--- config.mk ---
export PLATFORM = ihp-sg13g2
export DESIGN_NAME = sign_multiplier
export DESIGN_NICKNAME = d
export VERILOG_FILES = /design/src/rtl/sign_arith_pkg.sv /design/src/rtl/cond_negate.sv /design/src/rtl/sign_multiplier.sv
export SDC_FILE = /design/constraint.sdc
export NUM_CORES = 1
export LEC_CHECK = 0
export BUFFER_PORTS_ARGS = -buffer_cell sg13g2_buf_2
export CORE_UTILIZATION = 40
export DETAILED_ROUTE_END_ITERATION = 10
export MAX_ROUTING_LAYER = Metal4
export PLACE_DENSITY = 0.61
export SLEW_MARGIN = 20
export SYNTH_ARGS = -nofsm -noshare
export SYNTH_HDL_FRONTEND = slang
export SYNTH_SLANG_ARGS = --single-unit
--- constraint.sdc ---
create_clock -name Clk -period 1.8 [get_ports Clk]
set_input_delay 0.09 -clock Clk [delete_from_list [all_inputs] [get_ports Clk]]
set_output_delay 0.09 -clock Clk [all_outputs]
set_load 0.01 [all_outputs]
--- src/rtl/sign_arith_pkg.sv ---
// -----------------------------------------------------------------------------
// sign_arith_pkg
// Shared definitions for the sequential signed/unsigned arithmetic blocks
// (sign_multiplier and its companion divider).
//   state_e    : FSM state encoding shared by both blocks
//   cnt_width(): width of the iteration counter for a W-bit datapath
// -----------------------------------------------------------------------------
package sign_arith_pkg;

  typedef enum logic [1:0] {
    IDLE = 2'd0,
    MUL  = 2'd1,
    FIX  = 2'd2
  } state_e;

  // One extra bit so the counter can represent W itself.
  function automatic int cnt_width(input int w);
    return $clog2(w) + 1;
  endfunction

endpackage : sign_arith_pkg

--- src/rtl/cond_negate.sv ---
// -----------------------------------------------------------------------------
// cond_negate
// Conditional two's-complement negation, purely combinational.
//   value  : input operand (WIDTH bits)
//   neg    : 1 = output -value, 0 = pass value through
//   result : neg ? ~value + 1 : value
// -----------------------------------------------------------------------------
module cond_negate #(
  parameter int WIDTH = 8
) (
  input  logic [WIDTH-1:0] value,
  input  logic             neg,
  output logic [WIDTH-1:0] result
);

  assign result = neg ? (~value + WIDTH'(1)) : value;

endmodule : cond_negate

--- src/rtl/sign_multiplier.sv ---
// -----------------------------------------------------------------------------
// sign_multiplier
// Sequential shift-and-add multiply-accumulate:
//   Product = Multiplicand * Multiplier + Addend   (modulo 2^(2W))
// Inverse companion of the divider: feeding Quotient, Divider and Remainder
// rebuilds the Dividend. Sign=0 treats operands as unsigned, Sign=1 as
// two's complement. Latency: W+1 edges from the accepting edge.
//
// Ports
//   Clk          : clock, rising edge
//   ResetN       : synchronous active-low reset
//   Start        : request, accepted only on an edge where Ready=1
//   Sign         : 0 = unsigned, 1 = signed operands
//   Multiplicand : first factor  (W)
//   Multiplier   : second factor (W)
//   Addend       : accumulate term (W), extended according to Sign
//   Ready        : idle and able to accept Start
//   Valid        : one-cycle pulse, Product updated this cycle
//   Product      : 2W-bit result, held until the next result or reset
// -----------------------------------------------------------------------------
module sign_multiplier
  import sign_arith_pkg::*;
#(
  parameter int INPUT_BIT_WIDTH = 8
) (
  input  logic                           Clk,
  input  logic                           ResetN,
  input  logic                           Start,
  input  logic                           Sign,
  input  logic [INPUT_BIT_WIDTH-1:0]     Multiplicand,
  input  logic [INPUT_BIT_WIDTH-1:0]     Multiplier,
  input  logic [INPUT_BIT_WIDTH-1:0]     Addend,
  output logic                           Ready,
  output logic                           Valid,
  output logic [2*INPUT_BIT_WIDTH-1:0]   Product
);

  localparam int W     = INPUT_BIT_WIDTH;
  localparam int CNT_W = cnt_width(W);

  // ---------------------------------------------------------------------------
  // State
  // ---------------------------------------------------------------------------
  state_e             state_q,   state_d;
  logic [CNT_W-1:0]   cnt_q,     cnt_d;
  logic [2*W-1:0]     mcand_q,   mcand_d;    // shifted left each iteration
  logic [W-1:0]       mplier_q,  mplier_d;   // shifted right each iteration
  logic [2*W-1:0]     acc_q,     acc_d;
  logic [2*W-1:0]     addend_q,  addend_d;   // already extended to 2W
  logic               neg_q,     neg_d;      // result must be negated
  logic               ready_q,   ready_d;
  logic               valid_q,   valid_d;
  logic [2*W-1:0]     product_q, product_d;

  // ---------------------------------------------------------------------------
  // Operand magnitudes (only meaningful on the accepting edge) and the
  // conditionally negated accumulator used in FIX.
  // ---------------------------------------------------------------------------
  logic [W-1:0]   mcand_mag;
  logic [W-1:0]   mplier_mag;
  logic [2*W-1:0] acc_signed;
  logic           mcand_neg;
  logic           mplier_neg;

  assign mcand_neg  = Sign & Multiplicand[W-1];
  assign mplier_neg = Sign & Multiplier[W-1];

  // The most-negative operand maps to 2^(W-1), which still fits W unsigned
  // bits, so no special case is needed.
  cond_negate #(.WIDTH(W)) u_mcand_mag (
    .value  (Multiplicand),
    .neg    (mcand_neg),
    .result (mcand_mag)
  );

  cond_negate #(.WIDTH(W)) u_mplier_mag (
    .value  (Multiplier),
    .neg    (mplier_neg),
    .result (mplier_mag)
  );

  cond_negate #(.WIDTH(2*W)) u_result_neg (
    .value  (acc_q),
    .neg    (neg_q),
    .result (acc_signed)
  );

  // ---------------------------------------------------------------------------
  // Next-state logic
  // ---------------------------------------------------------------------------
  always_comb begin
    // NOTE: every signal gets a default first so no path leaves it unassigned;
    // otherwise synthesis would infer a latch.
    state_d   = state_q;
    cnt_d     = cnt_q;
    mcand_d   = mcand_q;
    mplier_d  = mplier_q;
    acc_d     = acc_q;
    addend_d  = addend_q;
    neg_d     = neg_q;
    ready_d   = ready_q;
    valid_d   = 1'b0;
    product_d = product_q;

    unique case (state_q)
      IDLE: begin
        if (Start) begin
          state_d  = MUL;
          cnt_d    = '0;
          ready_d  = 1'b0;
          mcand_d  = {{W{1'b0}}, mcand_mag};
          mplier_d = mplier_mag;
          acc_d    = '0;
          neg_d    = mcand_neg ^ mplier_neg;
          addend_d = {{W{Sign & Addend[W-1]}}, Addend};
        end
      end

      MUL: begin
        if (mplier_q[0]) begin
          acc_d = acc_q + mcand_q;
        end
        mcand_d  = mcand_q << 1;
        mplier_d = mplier_q >> 1;
        cnt_d    = cnt_q + CNT_W'(1);
        // Fixed latency: all W iterations run even once the multiplier is 0.
        if (cnt_q == CNT_W'(W - 1)) begin
          state_d = FIX;
        end
      end

      FIX: begin
        product_d = acc_signed + addend_q;  // wraps modulo 2^(2W)
        valid_d   = 1'b1;
        ready_d   = 1'b1;
        state_d   = IDLE;
      end

      default: begin
        state_d = IDLE;
        ready_d = 1'b1;
      end
    endcase
  end

  // ---------------------------------------------------------------------------
  // Registers
  // ---------------------------------------------------------------------------
  always_ff @(posedge Clk) begin
    // NOTE: reset is synchronous (sampled only on the clock edge), so it sits
    // inside the clocked block with no reset term in the sensitivity list.
    if (!ResetN) begin
      state_q   <= IDLE;
      cnt_q     <= '0;
      mcand_q   <= '0;
      mplier_q  <= '0;
      acc_q     <= '0;
      addend_q  <= '0;
      neg_q     <= 1'b0;
      ready_q   <= 1'b1;
      valid_q   <= 1'b0;
      product_q <= '0;
    end else begin
      // NOTE: non-blocking assignments so every flop samples the values from
      // before this edge, independent of statement order.
      state_q   <= state_d;
      cnt_q     <= cnt_d;
      mcand_q   <= mcand_d;
      mplier_q  <= mplier_d;
      acc_q     <= acc_d;
      addend_q  <= addend_d;
      neg_q     <= neg_d;
      ready_q   <= ready_d;
      valid_q   <= valid_d;
      product_q <= product_d;
    end
  end

  assign Ready   = ready_q;
  assign Valid   = valid_q;
  assign Product = product_q;

endmodule : sign_multiplier

==> results.rst <==
.. list-table::
   :header-rows: 1

   * - Metric
     - Value
   * - Via count of the routed design
     - 5436
   * - Pwr per Cell Area
     - 374.1 nW/um^2
   * - Largest net degree at the start of global routing
     - 17
   * - Floorplan core area
     - 23300 sq um
   * - TNS Setup
     - -2.545 ns
   * - Worst slew slack as a fraction of its limit
     - 84.88%
   * - Clock skew
     - 0.006627 ns
   * - Worst-case vdd ir drop
     - 6385 uV
   * - Wire per inst
     - 20.91 um
   * - Net count of the finished layout
     - 985
   * - Drt first-iter violations
     - 328
   * - Leading cell type by number of instances after synthesis
     - sg13g2_nor2_1
   * - Final period demand of the worst path
     - 2.009 ns
   * - Combined global-route utilization of all metal layers
     - 10.89%
   * - Maximum frequency from static timing analysis
     - 497.8 MHz
   * - Total standard cell area after synthesis
     - 9546 sq um
   * - Avg Cell Area, Syn
     - 13.75 sq um
   * - Total of max-cap violations
     - 0
   * - Failing checks
     - fanout limit, setup timing
   * - Register-to-Register Path Depth
     - 15
   * - Clock latency at the later pin of the worst-skew pair
     - 0.30 ns
   * - Tap cell count
     - 0
   * - Largest area contributor in the synthesized netlist
     - sg13g2_dfrbpq_1
   * - Number of iterations in the first detailed-routing pass
     - 4
   * - Static Leakage
     - 747.5 nW
   * - CTS buffer count
     - 17
   * - Die boundary height
     - 189.5 um
   * - DRC Markers
     - 0
   * - Slew at the pin closest to its max-slew limit
     - 0.3791 ns
   * - Antenna cells
     - 0
   * - Routability congestion estimate
     - 0.6114
   * - Total Routed Length
     - 20100 um
   * - Data arrival at the endpoint of the critical path
     - 2.18 ns
   * - Endpoint required time on the critical path
     - 1.98 ns
   * - CP Launch Type
     - register
   * - Yosys Warn Count
     - 1
   * - Setup repair after global routing missed its margin
     - yes
   * - Maximum fanout along the worst path
     - 4
   * - Clock tree sinks
     - 74
   * - Mapped Cells
     - 694
   * - Setup WS post-layout
     - -0.2087 ns
   * - Ratio of cells with drive above 1 in the final layout
     - 12.17%
   * - Top_reg_cell synth
     - sg13g2_dfrbpq_1
   * - Cell with the biggest individual delay on the critical path
     - sg13g2_or4_1
   * - Count of input and output buffers
     - 45
   * - Fraction of synthesized cell area taken by the top area cell type
     - 37.98%
   * - Max Slew Vio Count
     - 0
   * - Die X-Extent
     - 189.5 um
   * - Clock slew at the register clock pins of the worst setup and hold paths
     - 0.03 ns
   * - Min-Delay Path Depth
     - 4
   * - Minimum setup slack after placement
     - -0.1882 ns
   * - Std-Cell Rows
     - 40
   * - Die ar.
     - 35900 sq um
   * - Buffers from clock root to sink, at most
     - 2
   * - Vias in the first global route
     - 5455
   * - Delay contributed by the slowest stage of the critical path
     - 0.21 ns
   * - TritonCTS clock tree
     - done
   * - Number of max-fanout violations in the final report
     - 1
   * - Area growth from synthesis to final layout
     - 30.18%
   * - # IOs
     - 46
   * - Number of synthesized register bits
     - 74
   * - Total grt overflow
     - 0
   * - Worst hold path type
     - primary input to register
   * - Post-DP HPWL
     - 14920 um
   * - Endpoint type of the worst setup path
     - register
   * - Global-route wire length before repair
     - 33320 um
   * - Critical path start-end classification
     - register to register
   * - Cell at the root of the clock tree
     - sg13g2_buf_8
   * - Starting density of the core
     - 40.97%
   * - Synth top cells by count
     - sg13g2_nor2_1, sg13g2_dfrbpq_1, sg13g2_nand2_1
   * - Register-to-register setup slack
     - -0.21 ns
   * - Count of antenna-violating nets left after detailed routing
     - 0
   * - H-tree levels
     - 4
   * - Via-to-Cell Ratio
     - 5.657
   * - Proportion of synthesized chip area in sequential cells
     - 37.98%
   * - Number of antenna violations at the first check in global routing
     - 0
   * - CP Cell Sequence
     - buf_8, a22oi_1, buf_2, buf_1, o21ai_1, nand4_1, and4_1, o21ai_1, a221oi_1, buf_2, a21o_1, a221oi_1, nor3_2, or4_1, nand4_1
   * - Setup-violating endpoint count in the final report
     - 18
   * - Ranking of synthesized cells by area
     - sg13g2_dfrbpq_1, sg13g2_xnor2_1, sg13g2_a21oi_1, sg13g2_nor2_1, sg13g2_o21ai_1
   * - Share of the clock period used by the worst path
     - 111.6%
   * - Count of different cell masters after synthesis
     - 36
   * - Count of final hold-check violations
     - 0
   * - Status
     - finished, violations left
==> final timing paths <==
kind / endpoint / start
min reg2reg: state_q[1] / cnt_q[3]
max reg2reg: acc_q[15] / acc_q[0]
max: acc_q[15] / acc_q[0]
min: mplier_q[7] / Multiplier[6]
==> per-stage QoR <==
step / instance area, sq um / total power [W] / hold WS, ns / instances / util [%]
after global routing: 12430 / 0.004804 / 0.06017 / 961 / 53.34
after floorplan: 10090 / 0.002587 / 0.1885 / 767 / -
final: 12430 / 0.004648 / 0.05594 / 961 / 53.34
after global placement: 10940 / 0.002701 / 0.2609 / 883 / 46.95
after CTS: 12370 / 0.004671 / 0.04773 / 963 / 53.12
after detailed placement: 10940 / 0.002713 / 0.2663 / 883 / 46.95
==> critical path, delay by kind of cell (launching register included) <==
kind	cells	cell delay, ns
buffers and inverters	4	0.37
AOI/OAI and AO/OA	6	0.67
and+or+nand+nor	5	0.65
DFF	1	0.19
==> cell usage in the layout (no fill, tap or decap), types with 7 or more instances in the layout <==
| cell type | synthesis | final |
|---|---|---|
| sg13g2_buf_1 | 44 | 147 |
| sg13g2_nor3_2 | 2 | 7 |
| sg13g2_xor2_1 | 11 | 11 |
| sg13g2_a21o_1 | 9 | 9 |
| sg13g2_xnor2_1 | 53 | 53 |
| sg13g2_o21ai_1 | 59 | 59 |
| sg13g2_a21oi_1 | 61 | 54 |
| sg13g2_dfrbpq_1 | 74 | 71 |
| sg13g2_nor2b_1 | 9 | 7 |
| sg13g2_nand2_1 | 64 | 64 |
| sg13g2_tiehi | 1 | 74 |
| sg13g2_or2_1 | 9 | 9 |
| sg13g2_buf_16 | 1 | 17 |
| sg13g2_nor2_1 | 76 | 72 |
| sg13g2_a22oi_1 | 22 | 22 |
| sg13g2_a221oi_1 | 19 | 19 |
| sg13g2_buf_8 | 4 | 7 |
| sg13g2_nand3_1 | 24 | 24 |
| sg13g2_inv_1 | 54 | 60 |
| sg13g2_buf_2 | 3 | 60 |
| sg13g2_and2_1 | 15 | 14 |
| sg13g2_nor3_1 | 24 | 19 |
| sg13g2_nand4_1 | 8 | 8 |
| sg13g2_a21oi_2 | 3 | 10 |
| sg13g2_or3_1 | 7 | 7 |
| sg13g2_dlygate4sd3_1 | 0 | 10 |
| sg13g2_nand2b_1 | 10 | 9 |
==> flip-flops by register name, indices dropped and copies added, names as in the netlist <==
| register | count |
|---|---|
| Ready | 1 |
| mcand_q | 16 |
| addend_q | 9 |
| state_q | 2 |
| Valid | 1 |
| mplier_q | 8 |
| Product | 16 |
| neg_q | 1 |
| cnt_q | 4 |
| acc_q | 16 |
==> logic make-up (layout without fill, tap and decap cells) <==
kind of cell	after synthesis	in the layout	share of synthesized area, %
AOI/OAI and AO/OA	173	173	18.45
xor gates and xnor gates	64	64	9.733
buffers and inverters	110	304	8.630
DFF	74	74	37.98
muxes	6	6	1.141
other	1	74	0.07604
and+or+nand+nor	266	266	23.99
==> report_power, final <==
group / internal [W] / switching [W]
combinational: 0.000157 / 0.000233
clock: 0.00134 / 0.000584
sequential: 0.00230 / 0.0000360
==> final cells by class <==
| class | count | area (sq um) |
|---|---|---|
| Inverter | 56 | 308.4 |
| Multi-Input combinational cell | 509 | 5193 |
| Tie cell | 74 | 537.1 |
| Fill cell | 1349 | 10870 |
| Clock inverter | 6 | 32.66 |
| Clock buffer | 17 | 749.3 |
| Timing Repair Buffer | 225 | 1976 |
| Sequential cell | 74 | 3631 |
==> what timing repair did <==
action | CTS | global route
pin swaps | 38 | 45
hold buffers | 10 | 0
resized for setup | 24 | 16
hold endpoints to repair | 10 | 0
setup endpoints to repair | 13 | 22
setup buffers | 48 | 16
==> routing by layer <==
layer   wire length, um  GRT usage (%)  vias to the layer above
Metal2            11280          21.00                     2388
Metal4              933         0.3229                        0
Metal3             7881          11.23                      175
Metal1                -              -                     2873
Metal5                0              -                        -
No activity file was read; power rests on OpenSTA's default activity.
